### src/rtl/fighter_pkg.sv
// rtl/fighter_pkg.sv - shared command encodings, state enum and decode helpers
//
// Purpose: one-hot command constants {MOVE_OUT,MOVE_IN,WAIT,JUMP,KICK,PUNCH},
//          the player state enum and command decode functions used by the
//          player core and the hit resolver.
// Ports:   none (package).

package fighter_pkg;

   localparam logic [5:0] CMD_IDLE     = 6'b000000;
   localparam logic [5:0] CMD_PUNCH    = 6'b000001;
   localparam logic [5:0] CMD_KICK     = 6'b000010;
   localparam logic [5:0] CMD_JUMP     = 6'b000100;
   localparam logic [5:0] CMD_WAIT     = 6'b001000;
   localparam logic [5:0] CMD_MOVE_IN  = 6'b010000;
   localparam logic [5:0] CMD_MOVE_OUT = 6'b100000;

   typedef enum logic [1:0] {
      ALIVE   = 2'd0,
      STUNNED = 2'd1,
      KO      = 2'd2
   } state_t;

   function automatic logic is_onehot6(input logic [5:0] cmd);
      return ($countones(cmd) == 1);
   endfunction

   // Anything that is not exactly one command bit collapses to IDLE.
   function automatic logic [5:0] decode_cmd(input logic [5:0] cmd);
      return is_onehot6(cmd) ? cmd : CMD_IDLE;
   endfunction

endpackage

### src/rtl/fighter_if.sv
// rtl/fighter_if.sv - command/status bundle between arena logic and one player core
//
// Purpose: groups the per-player command inputs and status outputs.
// Ports (master = arena side, slave = player core):
//   own_cmd, opp_cmd  6         one-hot commands (master -> slave)
//   opp_loc           LOC_W     opponent location (master -> slave)
//   opp_ko            1         opponent knocked out (master -> slave)
//   loc_out           LOC_W     player location (slave -> master)
//   health_out        HEALTH_W  player health (slave -> master)
//   ko, stunned       1         player state flags (slave -> master)
//   hit_pulse         1         one-cycle damage pulse (slave -> master)

interface fighter_if #(
   parameter int LOC_W    = 2,
   parameter int HEALTH_W = 3
);
   logic [5:0]          own_cmd;
   logic [5:0]          opp_cmd;
   logic [LOC_W-1:0]    opp_loc;
   logic                opp_ko;
   logic [LOC_W-1:0]    loc_out;
   logic [HEALTH_W-1:0] health_out;
   logic                ko;
   logic                stunned;
   logic                hit_pulse;

   modport master (
      output own_cmd, opp_cmd, opp_loc, opp_ko,
      input  loc_out, health_out, ko, stunned, hit_pulse
   );

   modport slave (
      input  own_cmd, opp_cmd, opp_loc, opp_ko,
      output loc_out, health_out, ko, stunned, hit_pulse
   );
endinterface

### src/rtl/fighter_hit_resolver.sv
// rtl/fighter_hit_resolver.sv - combinational resolution of one exchange of blows
//
// Purpose: given decoded own/opponent commands and the gap between players,
//          produce the damage taken and whether the player is pushed back.
// Ports:
//   own_cmd   in   6         decoded own command (IDLE if stunned/invalid)
//   opp_cmd   in   6         decoded opponent command
//   gap       in   GAP_W     own loc + opponent loc
//   dmg       out  HEALTH_W  damage taken this cycle
//   pushback  out  1         player is pushed one step toward the wall

module fighter_hit_resolver
   import fighter_pkg::*;
#(
   parameter int GAP_W     = 3,
   parameter int HEALTH_W  = 3,
   parameter int PUNCH_DMG = 2,
   parameter int KICK_DMG  = 1
) (
   input  logic [5:0]          own_cmd,
   input  logic [5:0]          opp_cmd,
   input  logic [GAP_W-1:0]    gap,
   output logic [HEALTH_W-1:0] dmg,
   output logic                pushback
);

   always_comb begin
      dmg      = '0;
      pushback = 1'b0;
      // A jumping player is immune to everything.
      if (own_cmd != CMD_JUMP) begin
         if (gap == '0) begin
            if (opp_cmd == CMD_PUNCH) begin
               if (own_cmd == CMD_PUNCH) pushback = 1'b1;
               else                      dmg      = HEALTH_W'(PUNCH_DMG);
            end else if (opp_cmd == CMD_KICK) begin
               // A punch at point-blank range beats a kick outright.
               if (own_cmd == CMD_KICK)       pushback = 1'b1;
               else if (own_cmd != CMD_PUNCH) dmg      = HEALTH_W'(KICK_DMG);
            end
         end else if (gap == GAP_W'(1)) begin
            // Only kicks reach one step away.
            if (opp_cmd == CMD_KICK) begin
               if (own_cmd == CMD_KICK) pushback = 1'b1;
               else                     dmg      = HEALTH_W'(KICK_DMG);
            end
         end
      end
   end

endmodule

### src/rtl/fighter_player_core.sv
// rtl/fighter_player_core.sv - per-player state engine (location, health, stun, KO)
//
// Purpose: each cycle resolves own command against the opponent's command and
//          the gap between them; updates location, saturating health with
//          regeneration, stun lockout, KO and a one-cycle hit pulse.
// Ports:
//   clk    in  1  clock, rising edge
//   rst_n  in  1  asynchronous active-low reset
//   bus    fighter_if.slave: own_cmd, opp_cmd, opp_loc, opp_ko in;
//                            loc_out, health_out, ko, stunned, hit_pulse out

module fighter_player_core
   import fighter_pkg::*;
#(
   parameter int ARENA_LEN   = 3,
   parameter int LOC_W       = 2,
   parameter int HEALTH_W    = 3,
   parameter int MAX_HEALTH  = 7,
   parameter int INIT_HEALTH = 3,
   parameter int PUNCH_DMG   = 2,
   parameter int KICK_DMG    = 1,
   parameter int REGEN_WAIT  = 2,
   parameter int STUN_CYCLES = 2
) (
   input  logic     clk,
   input  logic     rst_n,
   fighter_if.slave bus
);

   localparam int WAIT_W = $clog2(REGEN_WAIT + 1);
   localparam int STUN_W = (STUN_CYCLES > 0) ? $clog2(STUN_CYCLES + 1) : 1;
   localparam logic [LOC_W-1:0]  LOC_MAX = LOC_W'(ARENA_LEN - 1);
   localparam logic [HEALTH_W:0] MAX_H   = (HEALTH_W + 1)'(MAX_HEALTH);

   state_t              state, state_d;
   logic [LOC_W-1:0]    loc, loc_d;
   logic [HEALTH_W-1:0] health, health_d;
   logic [WAIT_W-1:0]   wait_cnt, wait_d;
   logic [STUN_W-1:0]   stun_cnt, stun_d;
   logic                hit_q, hit_d;

   logic                frozen;
   logic [5:0]          own_eff, opp_eff;
   logic [LOC_W:0]      gap;
   logic [HEALTH_W-1:0] dmg;
   logic                pushback;
   logic                regen;
   logic [WAIT_W-1:0]   wait_calc;
   logic [HEALTH_W:0]   health_sum, health_calc;
   logic [LOC_W-1:0]    loc_calc;
   logic [STUN_W-1:0]   stun_dec;

   assign frozen  = (state == KO) || bus.opp_ko;
   assign opp_eff = decode_cmd(bus.opp_cmd);
   assign own_eff = (state == STUNNED) ? CMD_IDLE : decode_cmd(bus.own_cmd);
   assign gap     = {1'b0, loc} + {1'b0, bus.opp_loc};

   fighter_hit_resolver #(
      .GAP_W     (LOC_W + 1),
      .HEALTH_W  (HEALTH_W),
      .PUNCH_DMG (PUNCH_DMG),
      .KICK_DMG  (KICK_DMG)
   ) u_resolver (
      .own_cmd  (own_eff),
      .opp_cmd  (opp_eff),
      .gap      (gap),
      .dmg      (dmg),
      .pushback (pushback)
   );

   always_ff @(posedge clk or negedge rst_n) begin
      if (!rst_n) begin
         state    <= ALIVE;
         loc      <= LOC_MAX;
         health   <= HEALTH_W'(INIT_HEALTH);
         wait_cnt <= '0;
         stun_cnt <= '0;
         hit_q    <= 1'b0;
      end else begin
         state    <= state_d;
         loc      <= loc_d;
         health   <= health_d;
         wait_cnt <= wait_d;
         stun_cnt <= stun_d;
         hit_q    <= hit_d;
      end
   end

   always_comb begin
      state_d  = state;
      loc_d    = loc;
      health_d = health;
      wait_d   = wait_cnt;
      stun_d   = stun_cnt;
      hit_d    = 1'b0;

      // Regen: damage in the same cycle cancels the wait streak, so regen
      // and damage never combine.
      regen     = 1'b0;
      wait_calc = '0;
      if ((dmg == '0) && (own_eff == CMD_WAIT)) begin
         if (wait_cnt == WAIT_W'(REGEN_WAIT - 1)) regen     = 1'b1;
         else                                     wait_calc = wait_cnt + WAIT_W'(1);
      end

      // One extra bit so neither the increment nor the subtraction can wrap.
      health_sum = {1'b0, health} + (HEALTH_W + 1)'(regen);
      if ({1'b0, dmg} >= health_sum) health_calc = '0;
      else                           health_calc = health_sum - {1'b0, dmg};
      if (health_calc > MAX_H) health_calc = MAX_H;

      // Pushback takes priority over the player's own movement.
      loc_calc = loc;
      if (pushback) begin
         if (loc < LOC_MAX) loc_calc = loc + LOC_W'(1);
      end else if (own_eff == CMD_MOVE_OUT) begin
         if (loc < LOC_MAX) loc_calc = loc + LOC_W'(1);
      end else if (own_eff == CMD_MOVE_IN) begin
         if (loc > '0) loc_calc = loc - LOC_W'(1);
      end

      stun_dec = stun_cnt - STUN_W'(1);

      if (!frozen) begin
         loc_d    = loc_calc;
         health_d = health_calc[HEALTH_W-1:0];
         wait_d   = wait_calc;
         hit_d    = (dmg != '0) && (health_calc != '0);
         if (health_calc == '0) begin
            state_d = KO;
            stun_d  = '0;
         end else if ((dmg != '0) && (STUN_CYCLES > 0)) begin
            state_d = STUNNED;
            stun_d  = STUN_W'(STUN_CYCLES);
         end else if (state == STUNNED) begin
            stun_d = stun_dec;
            if (stun_dec == '0) state_d = ALIVE;
         end
      end
   end

   assign bus.loc_out    = loc;
   assign bus.health_out = health;
   assign bus.ko         = (state == KO);
   assign bus.stunned    = (state == STUNNED);
   assign bus.hit_pulse  = hit_q;

endmodule

### src/flat_wrapper.sv
// flat-port wrapper written by rule: the top's interface ports become plain ports
module fighter_player_core_flat import fighter_pkg::*;
#(
   parameter int ARENA_LEN   = 3,
   parameter int LOC_W       = 2,
   parameter int HEALTH_W    = 3,
   parameter int MAX_HEALTH  = 7,
   parameter int INIT_HEALTH = 3,
   parameter int PUNCH_DMG   = 2,
   parameter int KICK_DMG    = 1,
   parameter int REGEN_WAIT  = 2,
   parameter int STUN_CYCLES = 2
)
  (clk, rst_n, bus_own_cmd, bus_opp_cmd, bus_opp_loc, bus_opp_ko, bus_loc_out, bus_health_out, bus_ko, bus_stunned, bus_hit_pulse);
  fighter_if #(.LOC_W(LOC_W), .HEALTH_W(HEALTH_W)) bus_i ();
  input  logic clk;
  input  logic rst_n;
  input wire logic [$bits(bus_i.own_cmd)-1:0] bus_own_cmd;
  input wire logic [$bits(bus_i.opp_cmd)-1:0] bus_opp_cmd;
  input wire logic [$bits(bus_i.opp_loc)-1:0] bus_opp_loc;
  input wire logic [$bits(bus_i.opp_ko)-1:0] bus_opp_ko;
  output wire logic [$bits(bus_i.loc_out)-1:0] bus_loc_out;
  output wire logic [$bits(bus_i.health_out)-1:0] bus_health_out;
  output wire logic [$bits(bus_i.ko)-1:0] bus_ko;
  output wire logic [$bits(bus_i.stunned)-1:0] bus_stunned;
  output wire logic [$bits(bus_i.hit_pulse)-1:0] bus_hit_pulse;
  assign bus_i.own_cmd = bus_own_cmd;
  assign bus_i.opp_cmd = bus_opp_cmd;
  assign bus_i.opp_loc = bus_opp_loc;
  assign bus_i.opp_ko = bus_opp_ko;
  assign bus_loc_out = bus_i.loc_out;
  assign bus_health_out = bus_i.health_out;
  assign bus_ko = bus_i.ko;
  assign bus_stunned = bus_i.stunned;
  assign bus_hit_pulse = bus_i.hit_pulse;
  fighter_player_core #(.ARENA_LEN(ARENA_LEN), .LOC_W(LOC_W), .HEALTH_W(HEALTH_W), .MAX_HEALTH(MAX_HEALTH), .INIT_HEALTH(INIT_HEALTH), .PUNCH_DMG(PUNCH_DMG), .KICK_DMG(KICK_DMG), .REGEN_WAIT(REGEN_WAIT), .STUN_CYCLES(STUN_CYCLES)) u_core (.clk(clk), .rst_n(rst_n), .bus(bus_i));
endmodule
### config.mk
export PLATFORM = ihp-sg13g2
export DESIGN_NAME = fighter_player_core_flat
export DESIGN_NICKNAME = d
export VERILOG_FILES = /design/src/rtl/fighter_pkg.sv /design/src/rtl/fighter_if.sv /design/src/rtl/fighter_hit_resolver.sv /design/src/rtl/fighter_player_core.sv /design/src/flat_wrapper.sv
export SDC_FILE = /design/constraint.sdc
export NUM_CORES = 1
export LEC_CHECK = 0
export BUFFER_PORTS_ARGS = -buffer_cell sg13g2_buf_4
export CELL_PAD_IN_SITES_DETAIL_PLACEMENT = 1
export CELL_PAD_IN_SITES_GLOBAL_PLACEMENT = 1
export CORE_MARGIN = 18
export CORE_UTILIZATION = 45
export DETAILED_ROUTE_END_ITERATION = 7
export PLACE_DENSITY_LB_ADDON = 0.05
export SETUP_SLACK_MARGIN = 0.5
export SLEW_MARGIN = 0
export SYNTH_ARGS = -nofsm -noshare
export SYNTH_HDL_FRONTEND = slang
export SYNTH_SLANG_ARGS = --single-unit
### constraint.sdc
create_clock -name clk -period 2.05 [get_ports clk]
set_input_delay 0.1025 -clock clk [delete_from_list [all_inputs] [get_ports clk]]
set_output_delay 0.1025 -clock clk [all_outputs]
set_load 0.01 [all_outputs]
# Word-level counts from Yosys, hierarchy flattened
# Cells that the tools add are included.
# W data, S select, Z words.
# word_totals
register_bits,12
input_bits,17
out_inout_bits,8
wordCells,98
# op_classes
addsub,17
order_cmp,4
n_eq_ne,15
muxes,39
bitwise_logic,1
n_reduce_logical,16
# op_table
op,count
$add A32 B32 Y32,4
$eq A32 B2 Y1 const B,2
$mux W2,15
$mux W6,3
$mux W1,16
$reduce_bool A3 Y1,5
$add A1 B1 Y2,6
$eq A6 B1 Y1 const B,2
$eq A6 B2 Y1 const B,2
$mux W3,3
$mux W4,2
$eq A6 B4 Y1 const B,1
$eq A6 B5 Y1 const B,1
$eq A6 B6 Y1 const B,1
$logic_not A3 Y1,2
$ne A6 B1 Y1 const B,1
$ne A6 B3 Y1 const B,1
$reduce_and A3 Y1,2
$add A2 B1 Y2 const B,2
$add A3 B1 Y4,1
$eq A2 B1 Y1 const B,2
$ge A3 B4 Y1,1
$gt A4 B3 Y1 const B,1
$logic_not A4 Y1,1
other kinds (13),15

# Logic depth before layout (Yosys ltp)
# logic_depth
ltp_word,24
depth_mapped,8
mapped_depth_nobuf,8

# Hierarchy
# Synthesis repeated with hierarchy kept, for this count alone.
# unflattened
hier_cells,189
hier_area_um2,2307.8
# by_module_without_submodules
mod,instances,cells_each,area_per_inst_um2,seq_area_each_um2
fighter_player_core,1,166,2035.6,587.9
fighter_hit_resolver,1,23,272.2,0.0

# Worst setup path before layout
# Ideal clock, no wire load.
# synth_path
path_type,reg2reg
from,reg u_core.state[1]
to,reg u_core.stun_cnt[0]
setup_ns,0.132
t_arrival_ns,1.036
required_time_ns,1.918
slack_ns,0.882
stages_incl_launch_ff,9
path_buffers,0
synth_period_minus_slack_ns,1.168
path_cell_list,dfrbpq_1 -> nand2b_2 -> inv_1 -> nor4_1 -> nor4_2 -> or2_2 -> a21oi_2 -> nand3_1 -> nand4_1
# synth_between
elab_chain_len,20
elab_cells_between_ends,35
classes_between,2 x add/sub; 2 x order compare; 7 x eq/ne; 16 x mux; 1 x bitwise; 7 x reduce/logical
# synth_rtl
element,line_no,source
start: declaration,fighter_player_core.sv:35,"state_t state, state_d;"
start signal: assignment,fighter_player_core.sv:80,state <= state_d;
$eq A2 B1 Y1 *,-,
net bus_stunned,flat_wrapper.sv:25,output wire logic [$bits(bus_i.stunned)-1:0] bus_stunned;
$mux W6,fighter_player_core.sv:55,assign own_eff = (state == STUNNED) ? CMD_IDLE : decode_cmd(bus.own_cmd);
$ne A6 B1 Y1,fighter_hit_resolver.sv:39,else if (own_cmd != CMD_PUNCH) dmg = HEALTH_W'(KICK_DMG);
$mux W1,fighter_hit_resolver.sv:39,
$mux W1,fighter_hit_resolver.sv:38,if (own_cmd == CMD_KICK) pushback = 1'b1;
$mux W1,fighter_hit_resolver.sv:36,end else if (opp_cmd == CMD_KICK) begin
$mux W3,fighter_hit_resolver.sv:33,if (opp_cmd == CMD_PUNCH) begin
(+5 left out),-,
$add A3 B1 Y4,fighter_player_core.sv:107,"health_sum = {1'b0, health} + (HEALTH_W + 1)'(regen);"
$sub A4 B3 Y4 or $ge A3 B4 Y1 (tied branches),"fighter_player_core.sv:109, fighter_player_core.sv:108",
$mux W4,fighter_player_core.sv:108,"if ({1'b0, dmg} >= health_sum) health_calc = '0;"
$gt A4 B3 Y1,fighter_player_core.sv:110,if (health_calc > MAX_H) health_calc = MAX_H;
$mux W4,fighter_player_core.sv:110,
$logic_not A4 Y1,fighter_player_core.sv:129,if (health_calc == '0) begin
$reduce_bool A3 Y1 (no line),-,
$reduce_and A2 Y1 (no line),-,
end signal: assignment,fighter_player_core.sv:84,stun_cnt <= stun_d;
end: declaration,fighter_player_core.sv:39,"logic [STUN_W-1:0] stun_cnt, stun_d;"
# Mark *: on every way through the listed nets, which the timed path passes. The rest lies on a longest branch.
# A chain may end at the register's enable or synchronous reset.

# Worst setup path after layout
# layout_path
from,reg u_core.state[1]
to,reg u_core.health[1] (netlist: u_core.bus.health_out[1])
# layout_between
elab_chain_len,17
elab_cells_between_ends,28
classes_between,2 x add/sub; 2 x order compare; 7 x eq/ne; 14 x mux; 3 x reduce/logical
# layout_rtl
element,line_no,source
$eq A2 B1 Y1,fighter_player_core.sv:55,
$mux W6,fighter_player_core.sv:55,
$ne A6 B1 Y1,fighter_hit_resolver.sv:39,
$mux W1,fighter_hit_resolver.sv:39,
$mux W1,fighter_hit_resolver.sv:38,
$mux W1,fighter_hit_resolver.sv:36,
$mux W3,fighter_hit_resolver.sv:33,
$mux W3,fighter_hit_resolver.sv:32,if (gap == '0) begin
$mux W3,fighter_hit_resolver.sv:31,if (own_cmd != CMD_JUMP) begin
$logic_not A3 Y1,fighter_player_core.sv:101,if ((dmg == '0) && (own_eff == CMD_WAIT)) begin
$logic_and A1 B1 Y1,fighter_player_core.sv:101,
$mux W1,fighter_player_core.sv:101,
$add A3 B1 Y4,fighter_player_core.sv:107,
$sub A4 B3 Y4 or $ge A3 B4 Y1 (tied branches),"fighter_player_core.sv:109, fighter_player_core.sv:108",
$mux W4,fighter_player_core.sv:108,
$gt A4 B3 Y1,fighter_player_core.sv:110,
$mux W4,fighter_player_core.sv:110,
end signal: assignment,fighter_player_core.sv:75,health <= HEALTH_W'(INIT_HEALTH);
end signal: assignment,fighter_player_core.sv:82,health <= health_d;
end: declaration,fighter_player_core.sv:37,"logic [HEALTH_W-1:0] health, health_d;"
# Several ways; a longest one is shown, not always the timed one.

==> summary.txt <==
Outcome
  – Status: completed

Drt
  – Via/cell ratio: 6.53
  – Detail Route Antenna Nets: 0
  – Metal2 Wirelength: 2440 um
  – Initial DRC Count: 63
  – Total number of vias: 1189
  – Metal3 WL: 1820 um
  – Wire per inst: 24.2 um
  – Routed wl Metal4: 150 um
  – DRC Markers: 0
  – Routed WL: 4410 um
  – DR pass1 iterations: 4

Synthesis
  – Yosys Warn Count: 1
  – Complex-gate fraction of the synthesized area: 0.194
  – Yosys top cell area share: 0.306
  – Simple-gate area share of the yosys netlist: 0.403
  – Post-Synthesis Cells: 151
  – Syn Nets: 168
  – Synth area leaders: dfrbpq_1 31%, o21ai_1 8.5%, nand3_1 6.6%, a21oi_1 4.7%, nor2_1 4.5%
  – Cell with the most instances after synthesis: o21ai_1
  – Yosys reg bits: 12
  – Mux cell area share after synthesis: 0.00943
  – Synth Cell Area: 0.00192 mm^2
  – XOR/XNOR share of the synthesized area: 0.0302
  – Distinct cells, synth: 32
  – Seq/Total Area, Yosys: 0.306
  – Largest family of logic cells by synthesized area: simple AND/OR/NAND/NOR gates
  – Ys flop type: dfrbpq_1
  – Syn Area/Cell: 12.7 um^2
  – Synth area leader: dfrbpq_1
  – Most frequent cells after synthesis: 18 x o21ai_1, 14 x nand3_1, 12 x dfrbpq_1, 12 x inv_1, 12 x nor2_1

Die
  – Initial core utilization: 0.462
  – # rows: 17
  – Tap Count: 0
  – Die height: 101 um
  – Die X: 101 um
  – I/O pin cnt: 25
  – Die ar.: 0.0103 mm^2
  – Core box area: 0.00416 mm^2

Worst setup path
  – Worst R2R Start: u_core.state[1]
  – Startpoint types: flip-flop
  – Crit. Startpoint: u_core.state[1]
  – Cells along the critical path: nand2b_2 -> inv_1 -> nor4_1 -> nor4_2 -> buf_2 -> inv_1 -> o21ai_1 -> nand4_1 -> a21oi_1
  – Kind of critical path: reg -> reg
  – Worst EP arrival: 1410 ps
  – Crit. End Element: flip-flop
  – Largest stage delay, worst path: 230 ps
  – CP delay by family, top: simple AND/OR/NAND/NOR gates
  – WP data required: 2100 ps
  – Most used cell along the critical path: inv_1
  – Worst-path fanout max: 6
  – Crit-path slowest cell: dfrbpq_1
  – CP Buf/Inv Count: 3

Clock network
  – CTS tree: done
  – CTS resizes: 0
  – Post-CTS setup buffers: 0
  – Clk sinks: 12
  – Clk slew on worst S/H paths: 60 ps
  – # H-tree levels: 1
  – Root buffer cell: buf_2
  – Post-CTS Hold Buffers: 0
  – Skew-Pair Late Insertion Delay: 160 ps
  – TritonCTS Buffers: 3
  – CTS max path bufs: 2

Final layout
  – P&R area growth vs syn: 21.1%
  – Nets: 201
  – Share of layout cells above drive strength 1: 0.198
  – Ant. Diodes: 0

Timing
  – Final setup margin: 689 ps
  – Fmax: 735 MHz
  – Max-slew violations: 0
  – Skew final: 1.25 ps
  – Fin crit period: 1360 ps
  – Max-fanout violation count: 0
  – Least-Margin Pin Slew: 259 ps
  – TNS Setup: 0 ps
  – Final setup viols: 0
  – Final Hold Viols: 0
  – RSZ-0062 raised after global routing: false
  – Relative slew slack: 0.897
  – Final Cycle Share: 0.664

Power
  – Clock share of power: 0.093
  – Switching Power: 252 uW
  – Pwr Density: 341 mW/mm^2
  – Comb pwr share: 0.385
  – Maximum vdd drop: 1.53 mV
  – Leak Pwr: 0.106 uW
  – Reg power frac: 0.522
  – Sw Share: 0.317
  – Pint: 542 uW

Flow run
  – Max Cap Violations: 0

Placement
  – Post-Place Setup Slack: 609 ps
  – RePlAce Congestion: 0.496
  – Post-DP HPWL: 3550 um
  – Number of I/O port buffers: 24

Worst hold path
  – Tightest Hold Check Type: in -> reg
  – Min-Delay Startpoint: bus_opp_ko

Global route
  – Number of global-route vias before repair: 1201
  – Pin count of the biggest net entering global routing: 9
  – Initial antenna violation count: 0
  – Grt total ovfl: 0
  – Tot GR Track Use: 0.0613
  – First-pass GRT wire length: 7380 um
## cell type report
| cell class | count | area [um^2] |
|---|---|---|
| Clock buffer | 3 | 27.2 |
| Fill cell | 311 | 1830 |
| Inverter | 13 | 72.6 |
| Multi-Input combinational cell | 122 | 1220 |
| Sequential cell | 12 | 588 |
| Timing Repair Buffer | 32 | 417 |
## flip-flops by register name, indices dropped and copies added (netlist names)
name and cells:
u_core.bus.health_out 3, u_core.bus.loc_out 2, u_core.stun_cnt 2, u_core.state 2, u_core.wait_cnt 2, u_core.bus.hit_pulse 1
## power groups by stage
stage / clock (uW) / combinational, uW / sequential [uW]
after detailed placement: 0 / 300 / 420
after global placement: 0 / 290 / 418
after CTS: 77.3 / 300 / 414
after floorplan: 0 / 191 / 403
final: 73.5 / 305 / 415
after global routing: 84.9 / 340 / 420
## layout by cell type, fill, tap and decap left out, types with 2 or more instances in the layout
cell,count
xor2_1,3
or4_1,3
nand3_1,14
and3_1,3
nand2_1,11
a21oi_1,10
buf_2,5
a21o_1,4
or3_1,2
a22oi_1,5
dfrbpq_1,12
nor2_1,12
nand4_1,6
nor3_1,6
nor4_1,3
nor4_2,2
nand2b_1,2
o21ai_1,18
buf_4,25
or2_1,2
buf_1,5
nor2b_1,6
inv_1,12
nand3b_1,3
## metrics by stage
stage / total power (uW) / std cells / util / instance area (um^2) / hold WS (ps)
5_1_grt: 845 / 182 / 0.559 / 2330 / 111
2_1_floorplan: 593 / 151 / - / 1920 / 184
3_3_place_gp: 708 / 174 / 0.542 / 2260 / 268
3_5_place_dp: 720 / 174 / 0.542 / 2260 / 274
6_report: 794 / 182 / 0.559 / 2330 / 119
4_1_cts: 792 / 177 / 0.548 / 2280 / 110
## routing by layer
layer,share of wire,track usage,up-vias
Metal1,-,-,615
Metal2,0.55,0.173,542
Metal3,0.41,0.0847,32
Metal4,0.034,0,0
Metal5,0,0,-
## cell families after synthesis
group	Yosys count
AOI/OAI and AO/OA	38
xor gates and xnor gates	4
buffers and inverters	17
DFF	12
muxes	1
and+or+nand+nor	79
## path summary, 6_finish.rpt
path	depth (start not counted)	slack, ps	to
setup / recovery	9	690	u_core.bus.health_out[1]
setup reg to reg	9	690	u_core.bus.health_out[1]
min in group asynchronous	1	130	u_core.stun_cnt[0]
hold reg to reg	1	290	u_core.wait_cnt[1]
max in group asynchronous	2	1650	u_core.state[0]
hold / removal	3	120	u_core.state[0]
## worst reg2reg max path, stage delays in order (launching register included)
cell	delay (ps)
dfrbpq_1	230
nand2b_2	170
inv_1	90
nor4_1	70
nor4_2	220
buf_2	160
inv_1	40
o21ai_1	40
nand4_1	130
a21oi_1	90
No activity file was read; power rests on OpenSTA's default activity.
